===== src/rtl/fetch_sequencer.sv =====
// PC and run-control stage: Req/Ack start/done handshake, stall/halt/branch next-PC selection.
// Optional cycle counter is built only when FETCH_CYCLE_CNT_EN is defined.
module fetch_sequencer #(
    parameter int unsigned PC_W       = 10,
    parameter int unsigned START_ADDR = 0,
    parameter int unsigned CNT_W      = 16
) (
    input  logic            Clk,
    input  logic            Reset,
    input  logic            Req,
    input  logic            Stall,
    input  logic            Halt,
    input  logic            Branch,
    input  logic            Take,
    input  logic [PC_W-1:0] Target,
    output logic [PC_W-1:0] Prog_Ctr,
    output logic            Run,
    output logic            Ack
`ifdef FETCH_CYCLE_CNT_EN
    ,
    output logic [CNT_W-1:0] Cycle_Count
`endif
);

    localparam logic [PC_W-1:0] START_PC = PC_W'(START_ADDR);

    typedef enum logic [1:0] {
        StIdle = 2'd0,
        StRun  = 2'd1,
        StDone = 2'd2
    } state_e;

    state_e state;
    logic   req_q;
    logic   start;

    assign start = Req & ~req_q;

    always_ff @(posedge Clk) begin
        if (Reset) begin
            state    <= StIdle;
            Prog_Ctr <= START_PC;
            Run      <= 1'b0;
            Ack      <= 1'b0;
            req_q    <= 1'b0;
        end else begin
            req_q <= Req;
            case (state)
                StIdle, StDone: begin
                    if (start) begin
                        state    <= StRun;
                        Prog_Ctr <= START_PC;
                        Run      <= 1'b1;
                        Ack      <= 1'b0;
                    end
                end
                StRun: begin
                    // Stall overrides everything, including Halt.
                    if (!Stall) begin
                        if (Halt) begin
                            state <= StDone;
                            Run   <= 1'b0;
                            Ack   <= 1'b1;
                        end else if (Branch && Take) begin
                            Prog_Ctr <= Target;
                        end else begin
                            Prog_Ctr <= Prog_Ctr + 1'b1;
                        end
                    end
                end
                default: begin
                    state <= StIdle;
                    Run   <= 1'b0;
                    Ack   <= 1'b0;
                end
            endcase
        end
    end

`ifdef FETCH_CYCLE_CNT_EN
    // Counts every RUN cycle (stalls and the halting cycle included), saturating.
    always_ff @(posedge Clk) begin
        if (Reset) begin
            Cycle_Count <= '0;
        end else if ((state == StIdle || state == StDone) && start) begin
            Cycle_Count <= '0;
        end else if (state == StRun && Cycle_Count != {CNT_W{1'b1}}) begin
            Cycle_Count <= Cycle_Count + 1'b1;
        end
    end
`endif

endmodule


===== config.mk =====
export PLATFORM = asap7
export DESIGN_NAME = fetch_sequencer
export DESIGN_NICKNAME = d
export VERILOG_FILES = /design/src/rtl/fetch_sequencer.sv
export SDC_FILE = /design/constraint.sdc
export NUM_CORES = 1
export LEC_CHECK = 0
export BUFFER_PORTS_ARGS = -buffer_cell BUFx2_ASAP7_75t_R
export CAP_MARGIN = 10
export CORE_MARGIN = 3
export CORE_UTILIZATION = 35
export CORNER = BC
export DETAILED_ROUTE_END_ITERATION = 8
export PLACE_DENSITY = 0.55
export SYNTH_ARGS = -nofsm -noshare
export SYNTH_HDL_FRONTEND = slang
export SYNTH_SLANG_ARGS = --single-unit

===== constraint.sdc =====
# times in ps, capacitances in fF
create_clock -name Clk -period 255 [get_ports Clk]
set_clock_uncertainty 5 [all_clocks]
set_input_delay 12.75 -clock Clk [delete_from_list [all_inputs] [get_ports Clk]]
set_output_delay 12.75 -clock Clk [all_outputs]
set_load 1 [all_outputs]

==> results.txt, run 1 <==
Status = complete, no violations
Drt pass-1 iters = 2
FILL cells = 194
Synth Area per Inst = 0.1241 µm²
Mapped Area = 13.78 µm²
Layout cell share with drive strength beyond 1 = 49.65%
Arr. time, crit path = 201 ps
Critical Path Slowest Stage Cell = DFFHQNx1
# port buffers = 28
Clock insertion delay at the later pin of the skew report = 31 ps
Fin. Hold Viols = 0
Cells after synthesis = 111
Worst IR Drop VDD = 2.278 mV
Setup Viol. Count Final = 0
Synth-to-Final Area Change = 24.34%
Largest net degree at the start of global routing = 14
Flop pwr share = 51.0%
Fin nets = 159
Vias in the first global route = 1034
Initial Utilization = 37.35%
Final Max Slew Viols = 0
Diodes inserted = 0
Max clock buf depth = 2
R2R setup slack = 73 ps
Max FO, Critical Path = 8
DRT antenna net count = 0
DR vias/cell = 6.070
Switching Fraction = 28.49%
Crit Path Class = flop to flop
Depth of the CTS H-tree = 1
Post-route cell area = 17.13 µm²
First-pass GRT wire length = 519 µm
Initial DRC count = 23
Row cnt = 22
TritonCTS buffer count = 3
Total Wirelength = 346 µm
NetSw = 45.66 µW
Post_cts resized = 0
Worst path max stage delay = 57 ps
Crit start category = flop
Worst path cell trace = OR4x2, NOR2x2, AND5x2, OA31x2
CTS Root Cell = BUFx2
DR vias = 1123
Hold Crit Class = input pin to flop
Post-synthesis register bit count = 13
# IOs = 29
Yosys warns = 1
RSZ-0062 raised after global routing = no
Die width = 12.27 µm
Post-route minimum period = 182.2 ps
Synth Net Count = 128
CTS tree = built
Grt ovf = 0
Routed len/inst = 1.870 µm
Logic pwr share = 19.5%
Hpwl dp = 276.9 µm
GR Util All Layers = 2.770%
Clk slew on worst S/H paths = 18 ps
Final Cycle Share = 71.45%
Least-Margin Pin Slew = 65.84 ps
Core box area = 36.89 µm²
Relative slew slack = 79.43%
Sink Count = 13
DRC = 0
Die ar. = 150.7 µm²
Pint = 114.6 µW
Power share of the clock group = 29.5%
Peak Freq = 5489 MHz
Setup TNS = 0 ps
Critical Path End Type = flop
Total placed instance area = 16.55 µm²
Max-Cap Viols = 0
GPL Wtd Cong = 0.4793
CP Data Required Time = 274 ps
Die H = 12.27 µm
P per Cell Area = 9357 nW/µm²
Leakage power total = 0.01062 µW
Seq/Total Area, Yosys = 27.51%
Worst setup margin = 72.81 ps
Synth cell types = 32
Pre-CTS setup slack = 69.29 ps
-- registers in the layout, summed over array words and instances, names as in the netlist --
name / cells
Ack: 1
Prog_Ctr: 10
Run: 1
req_q: 1
-- critical path, delay by kind of cell, from the launching register on --
family	cells	cell delay, ps
AO/OA/AOI/OAI	1	21
flip-flops	1	57
AND/OR/NAND/NOR	3	91
-- metrics by stage --
step | instances | total power, µW | hold slack [ps] | utilization [%]
3_5_place_dp | 177 | 114.8 | 15.86 | 44.86
5_1_grt | 185 | 165.3 | 2.065 | 46.44
6_report | 185 | 160.3 | 2.143 | 46.44
4_1_cts | 185 | 161.9 | 0.9847 | 46.44
3_3_place_gp | 177 | 114.8 | 15.79 | 44.86
2_1_floorplan | 111 | 106.2 | 2.484 | -
-- layer usage --
layer	wire [µm]	up-vias	GRT usage, %
M7	0	-	0
M6	0	0	0
M5	34	0	1.909
M4	49	18	1.903
M3	126	62	3.990
M2	136	582	6.068
M1	-	461	-
-- cells in the mapped netlist --
master	count	area, µm²
NOR2x1	3	0.2624
OA21x2	9	0.9185
AND2x2	8	0.6998
OA31x2	3	0.6561
AND3x4	1	0.2041
OA211x2	1	0.1166
OR2x4	2	0.2333
BUFx2	2	0.1458
OR4x2	2	0.2333
DFFHQNx1	13	3.791
NAND2x1	3	0.2624
OAI21x1	2	0.2333
AND3x1	5	0.4374
AND4x1	3	0.3062
OR2x2	2	0.1750
NOR3x1	1	0.1604
BUFx3	3	0.2624
INVx4	1	0.08748
XNOR2x2	1	0.1604
INVx1	14	0.6124
BUFx6f	1	0.1458
AND5x2	1	0.2916
AO32x1	7	0.8165
NAND3x1	1	0.1604
AND5x1	1	0.1166
AOI21x1	5	0.5832
AO21x1	4	0.3499
NOR2x2	1	0.1458
OR3x1	7	0.6124
OR3x4	1	0.1312
OR5x1	2	0.2333
OA221x2	1	0.2333
-- power by group through the flow --
stage	registers, µW	logic (µW)	clock network, µW
floorplan	83.0	23.2	0
global placement	84.7	30.1	0
detailed placement	84.7	30.1	0
CTS	81.8	31.5	48.6
global route	81.9	32.9	50.5
finish	81.8	31.2	47.3
-- what timing repair did --
item                       CTS  global route
setup endpoints to repair    0             0
hold buffers                 4             0
setup buffers                0             0
hold endpoints to repair     3             0
-- cell families after synthesis --
| logic type | after synthesis | share of synthesized area [%] |
|---|---|---|
| buf+inv | 21 | 9.101 |
| simple gates | 44 | 33.86 |
| xor+xnor | 1 | 1.164 |
| flops | 13 | 27.51 |
| compound gates | 32 | 28.36 |
-- cells in the final DEF, fill, tap and decap left out, types with 4 or more instances in the layout --
master | Yosys | layout
AND3x1 | 5 | 5
INVx1 | 14 | 14
AOI21x1 | 5 | 5
AO21x1 | 4 | 4
BUFx2 | 2 | 36
AO32x1 | 7 | 7
DFFHQNx1 | 13 | 13
AND2x2 | 8 | 8
OR3x1 | 7 | 7
OA21x2 | 9 | 9
-- final cells by class --
type | count | area (µm²) | area share, %
clock buffer | 4 | 0.2916 | 1.702
multi-input combinational | 77 | 8.733 | 50.98
tap | 44 | 1.283 | 7.489
inverter | 15 | 0.6998 | 4.085
timing repair buffer | 32 | 2.333 | 13.62
sequential | 13 | 3.791 | 22.13
-- path summary, 6_finish.rpt --
kind,start,endpoint,depth (start not counted)
worst max-delay path,Prog_Ctr[0],Prog_Ctr[9],4
worst min-delay path,Stall,Run,4
worst max register to register,Prog_Ctr[0],Prog_Ctr[9],4
worst min register to register,Prog_Ctr[9],Prog_Ctr[9],2
No activity file was read; power rests on OpenSTA's default activity.
==> run 2, diff against run 1 <==
- PLACE_DENSITY: 0.55 -> 0.57
- clock period: 255 -> 145 ps (I/O delays scaled with it)
==> run 2 against run 1 <==
The run now ends with negative setup slack unresolved. Count of clock-buffer cells in the layout did not move. Clock power is 75% higher. Sequential share of layout area decreased by 3.9 points. Critical path depth did not move. Critical path type unchanged. Highest routed layer unchanged.
==> results.txt, run 2 (synthesized netlist as in run 1, its figures left out) <==
Status = finished with violations
Failing checks = negative setup slack
Least-Margin Pin Slew = 72.97 ps (+7.130 ps)
Initial DRC count = 15 (-35%)
Most frequent cells in the layout = BUFx2 (38), BUFx3 (26), DFFHQNx1 (12), INVx1 (11), OA21x2 (9)
Layout cell share with drive strength beyond 1 = 62.71% (+13 points)
Core box area = 36.89 µm² (unchanged)
Worst IR Drop VDD = 4.746 mV (+110%)
RSZ-0062 raised after global routing = yes
CTS tree = built
Peak Freq = 6400 MHz (+17%)
Hold Crit Class = input pin to flop
CP Data Required Time = 165 ps (-109 ps)
Post-route cell area = 20.92 µm² (+22%)
Die width = 12.27 µm (unchanged)
Total Wirelength = 403 µm (+16%)
DRC = 0 (unchanged)
Fin nets = 195 (+23%)
Fin. Hold Viols = 0 (unchanged)
FILL cells = 196 (+1.0%)
First-pass GRT wire length = 613 µm (+18%)
Post-route minimum period = 156.3 ps (-25.93 ps)
Largest net degree at the start of global routing = 14 (unchanged)
Clk slew on worst S/H paths = 18 ps (about the same)
TritonCTS buffer count = 3 (unchanged)
Sink Count = 13 (unchanged)
# IOs = 29 (unchanged)
# port buffers = 28 (unchanged)
GPL Wtd Cong = 0.5001 (+4.3%)
Final Cycle Share = 107.8% (+36 points)
Initial Utilization = 37.35% (unchanged)
Final Max Slew Viols = 0 (unchanged)
Die ar. = 150.7 µm² (unchanged)
Max reg flops = 10 (unchanged)
Crit Path Class = flop to flop
Most common cell after layout, fill and taps aside = BUFx2
CTS Root Cell = BUFx2
Drt pass-1 iters = 2 (unchanged)
Reg area = 3.805 µm² (+0.38%)
Clock insertion delay at the later pin of the skew report = 31 ps (about the same)
Critical Path End Type = flop
Reg with most FFs = Prog_Ctr
Total placed instance area = 18.46 µm² (+12%)
Fin util = 56.72% (+10 points)
Setup Viol. Count Final = 10 (+10)
Hpwl dp = 305.1 µm (+10%)
Post-Layout Cell Count = 221 (+19%)
Hold Slack = 0.8008 ps (-1.342 ps)
Relative slew slack = 77.20% (-2.2 points)
Synth-to-Final Area Change = 51.85%
DRT antenna net count = 0 (unchanged)
DR vias/cell = 6.118 (+0.78%)
P per Cell Area = 14900 nW/µm² (+59%)
Max clock buf depth = 2 (unchanged)
Leakage power total = 0.01556 µW (+47%)
Max FO, Critical Path = 7 (-1)
Diodes inserted = 0 (unchanged)
Arr. time, crit path = 177 ps (-25 ps)
Max-Cap Viols = 0 (unchanged)
Vias in the first global route = 1299 (+26%)
Area of the multi-input gates = 9.185 µm² (+5.2%)
GR Util All Layers = 3.202% (+0.43 points)
Grt ovf = 0 (unchanged)
DR vias = 1352 (+20%)
Routed len/inst = 1.824 µm (-2.5%)
Setup TNS = -82.92 ps (-82.92 ps)
Depth of the CTS H-tree = 1 (unchanged)
Die H = 12.27 µm (unchanged)
Crit start category = flop
Row cnt = 22 (unchanged)
Worst setup margin = -11.26 ps (-84.07 ps)
Placed insts = 198 (+12%)
## run 2: changes by cell type in the layout (fill, tap and decap cells not counted), moves of 2 or more
| cell | before | now |
|---|---|---|
| INVx1 | 14 | 11 |
| BUFx3 | 0 | 26 |
| INVx2 | 0 | 2 |
| BUFx2 | 36 | 38 |
| BUFx6f | 0 | 5 |
## run 2: path summary, 6_finish.rpt
check | depth (start not counted) | to | startpoint | slack [ps]
setup / recovery | 4 | Prog_Ctr[9] | Prog_Ctr[2] | -11
setup reg to reg | 4 | Prog_Ctr[9] | Prog_Ctr[2] | -11
hold reg to reg | 3 | Prog_Ctr[0] | req_q | 62
hold / removal | 4 | Prog_Ctr[4] | Target[4] | 0.8
## run 2: final cells by class
class                      count  share of cell area, %
sequential                    13                  18.19
multi-input combinational     79                  43.90
inverter                      15                  3.624
tap                           44                  6.132
clock buffer                   4                  1.394
timing repair buffer          66                  26.76
## run 2: where the power goes
part / switching (µW) / internal (µW) / leakage (µW) / total [µW]
logic: 39.8 / 48.1 / 0.0132 / 87.9
clock network: 45.9 / 36.7 / 0.000174 / 82.6
registers: 2.73 / 139 / 0.00218 / 141
total: 88.4 / 223 / 0.0156 / 312
## run 2: routing by layer
layer	track usage, %	routed length [µm]	part of all wire [%]
M7	0	0	0
M6	0	0	0
M5	1.694	33	8.2
M4	2.220	45	11
M3	5.954	182	45
M2	5.905	141	35
## run 2: critical path: stages, from the launching register on
cell and delay [ps]:
DFFHQNx1 41, OR4x2 44, NOR2x2 12, AND5x2 29, OA31x2 19
## run 2: timing repair
action | in CTS | in global routing
endpoints found under the setup margin | 11 | 14
pin swaps | 8 | 10
gates resized for setup | 7 | 9
hold buffers | 8 | 0
gates cloned | 2 | 0
setup buffers | 8 | 1
endpoints found under the hold margin | 4 | 0
## run 2: per-stage QoR
step                worst slack, ps  total power, µW
finish                       -11.26            311.8
global route                 -15.05            321.3
CTS                          -11.55            309.9
detailed placement           -16.63            215.7
global placement             -16.44            215.4
floorplan                    -26.34            188.6
==> run 3, diff against run 2 <==
- BUFFER_PORTS_ARGS: -buffer_cell BUFx2_ASAP7_75t_R -> default
- CTS_BUF_LIST: default -> BUFx4_ASAP7_75t_R BUFx8_ASAP7_75t_R
- DONT_BUFFER_PORTS: default -> 1
- PLACE_DENSITY: 0.57 -> 0.5
==> run 3 against run 2 <==
Critical path depth did not move. Count of clock-buffer cells in the layout stayed put. Sequential share of layout area rose by 0.56 points. Die area stayed put. Core utilization down 1.9 points. First-iteration DRC count increased by 150%. Routed wire length fell by 0.99%. Final cell count shrank 4.5%. Total power grew 8.2%. The run still ends with negative setup slack unresolved.
==> results.txt, run 3 (synthesized netlist as in run 1, its figures left out) <==
FILL cells = 208 (+6.1%)
Max FO, Critical Path = 7 (unchanged)
Routed len/inst = 1.891 µm (+3.7%)
DR vias/cell = 5.962 (-2.5%)
Least-Margin Pin Slew = 73.31 ps (+0.3464 ps)
Post-route minimum period = 156.6 ps (+0.3454 ps)
Peak Freq = 6386 MHz (-0.22%)
Initial DRC count = 37 (+22)
Global route hottest layer = M2
Max clock buf depth = 2 (unchanged)
R2R setup slack = -12 ps (about the same)
GR Util M2 = 6.054% (+0.15 points)
# IOs = 29 (unchanged)
Crit Path Class = flop to flop
Row cnt = 22 (unchanged)
Setup Viol. Count Final = 11 (+1)
Depth of the CTS H-tree = 1 (unchanged)
# port buffers = 0 (-100%)
Worst setup margin = -11.60 ps (-0.3454 ps)
DRC = 0 (unchanged)
Crit start category = flop
Power share of the clock group = 33.7% (+7.2 points)
Fin nets = 185 (-5.1%)
Die width = 12.27 µm (unchanged)
CTS tree = built
Total Wirelength = 399 µm (-0.99%)
DRT antenna net count = 0 (unchanged)
Diodes inserted = 0 (unchanged)
Post-Layout Cell Count = 211 (-4.5%)
Most common cell after layout, fill and taps aside = BUFx2
Critical Path End Type = flop
Sink Count = 13 (unchanged)
Logic pwr share = 24.4% (-3.8 points)
GPL Wtd Cong = 0.4763 (-4.8%)
Final Max Slew Viols = 0 (unchanged)
GR Util M3 = 5.774% (-0.18 points)
CTS Root Cell = BUFx4
Largest net degree at the start of global routing = 14 (unchanged)
Max reg flops = 10 (unchanged)
Grt M4 use = 2.193% (-0.026 points)
First-pass GRT wire length = 609 µm (-0.65%)
Die H = 12.27 µm (unchanged)
Drt pass-1 iters = 3 (+1)
Fin util = 54.82% (-1.9 points)
Clk slew on worst S/H paths = 14 ps (-4 ps)
GR Util All Layers = 3.217% (+0.015 points)
Reg area = 3.791 µm² (-0.38%)
Worst IR Drop VDD = 4.545 mV (-4.2%)
CP Data Required Time = 171 ps (+5 ps)
Fin. Hold Viols = 0 (unchanged)
Layout cell share with drive strength beyond 1 = 59.28% (-3.4 points)
Failing checks = negative setup slack
Hpwl dp = 309.7 µm (+1.5%)
NetSw = 86.60 µW (-2.1%)
Area of the multi-input gates = 8.967 µm² (-2.4%)
Leakage power total = 0.01511 µW (-2.9%)
Grt ovf = 0 (unchanged)
Pint = 250.9 µW (+12%)
Arr. time, crit path = 182 ps (+6 ps)
Hold Crit Class = input pin to flop
Most frequent cells in the layout = BUFx2 (27), BUFx3 (25), DFFHQNx1 (13), INVx1 (11), OA21x2 (9)
Relative slew slack = 77.09% (-0.11 points)
P per Cell Area = 16690 nW/µm² (+12%)
Max-Cap Viols = 0 (unchanged)
Die ar. = 150.7 µm² (unchanged)
Initial Utilization = 37.35% (unchanged)
DR vias = 1258 (-7.0%)
Clock insertion delay at the later pin of the skew report = 37 ps (+6 ps)
Placed insts = 173 (-13%)
Switching Fraction = 25.66% (-2.7 points)
Core box area = 36.89 µm² (unchanged)
Flop pwr share = 41.9% (-3.4 points)
Final Cycle Share = 108.0% (+0.24 points)
RSZ-0062 raised after global routing = yes
Synth-to-Final Area Change = 46.77%
Reg with most FFs = Prog_Ctr
Status = finished with violations
Vias in the first global route = 1226 (-5.6%)
TritonCTS buffer count = 3 (unchanged)
## run 3: cell count changes in the layout (fill, tap and decap cells not counted), sizes merged
| cell | before | now |
|---|---|---|
| AND3 | 7 | 6 |
| BUF | 70 | 62 |
| OA31 | 4 | 3 |
## run 3: per-layer routing
metal  vias up  routed length (µm)
M1         513                   -
M5           0                  38
M4          22                  45
M2         667                 147
M3          56                 168
M6           0                   0
M7           -                   0
## run 3: through the flow
| step | area (µm²) | setup TNS, ps | power, µW | hold WS [ps] | setup WS, ps |
|---|---|---|---|---|---|
| 6_report | 20.22 | -83.66 | 337.5 | 1.155 | -11.60 |
| 5_1_grt | 20.22 | -123.7 | 348.6 | 1.164 | -13.75 |
| 4_1_cts | 20.09 | -78.38 | 338.2 | 0.7114 | -10.96 |
| 3_5_place_dp | 16.68 | -147.2 | 203.6 | -2.136 | -17.00 |
| 3_3_place_gp | 16.68 | -144.6 | 203.5 | -2.085 | -16.69 |
| 2_1_floorplan | 13.91 | -133.3 | 188.6 | -3.016 | -26.34 |
## run 3: what timing repair did
item,CTS,global route
resized for setup,7,3
hold endpoints to repair,12,0
pin swaps,15,7
endpoints found under the setup margin,11,13
setup buffers,7,0
hold buffers,27,0
## run 3: cell type report
type,instances,share of cell area (%)
multi-input cells,77,44.34
repair buffers,58,24.87
flip-flops and latches,13,18.75
well taps,44,6.345
inverters,15,3.677
clock buffers,4,2.019
## run 3: power groups by stage
| stage | combinational, µW | clock (µW) | sequential (µW) |
|---|---|---|---|
| detailed placement | 57.7 | 0 | 146 |
| finish | 82.2 | 114 | 141 |
| global placement | 57.5 | 0 | 146 |
| global route | 85.7 | 121 | 141 |
| floorplan | 42.5 | 0 | 146 |
| CTS | 81.6 | 115 | 142 |
## run 3: final timing paths
kind                                   from          end  depth (start not counted)
worst min-delay path              Target[0]  Prog_Ctr[0]                          4
worst min register to register  Prog_Ctr[9]  Prog_Ctr[9]                          2
worst max register to register  Prog_Ctr[1]  Prog_Ctr[9]                          4
worst max-delay path            Prog_Ctr[1]  Prog_Ctr[9]                          4
## run 3: critical path, cell delays in order (launching register included)
cell      delay [ps]
DFFHQNx1          39
OR4x2             44
NOR2x2            12
AND5x2            29
OA31x2            19
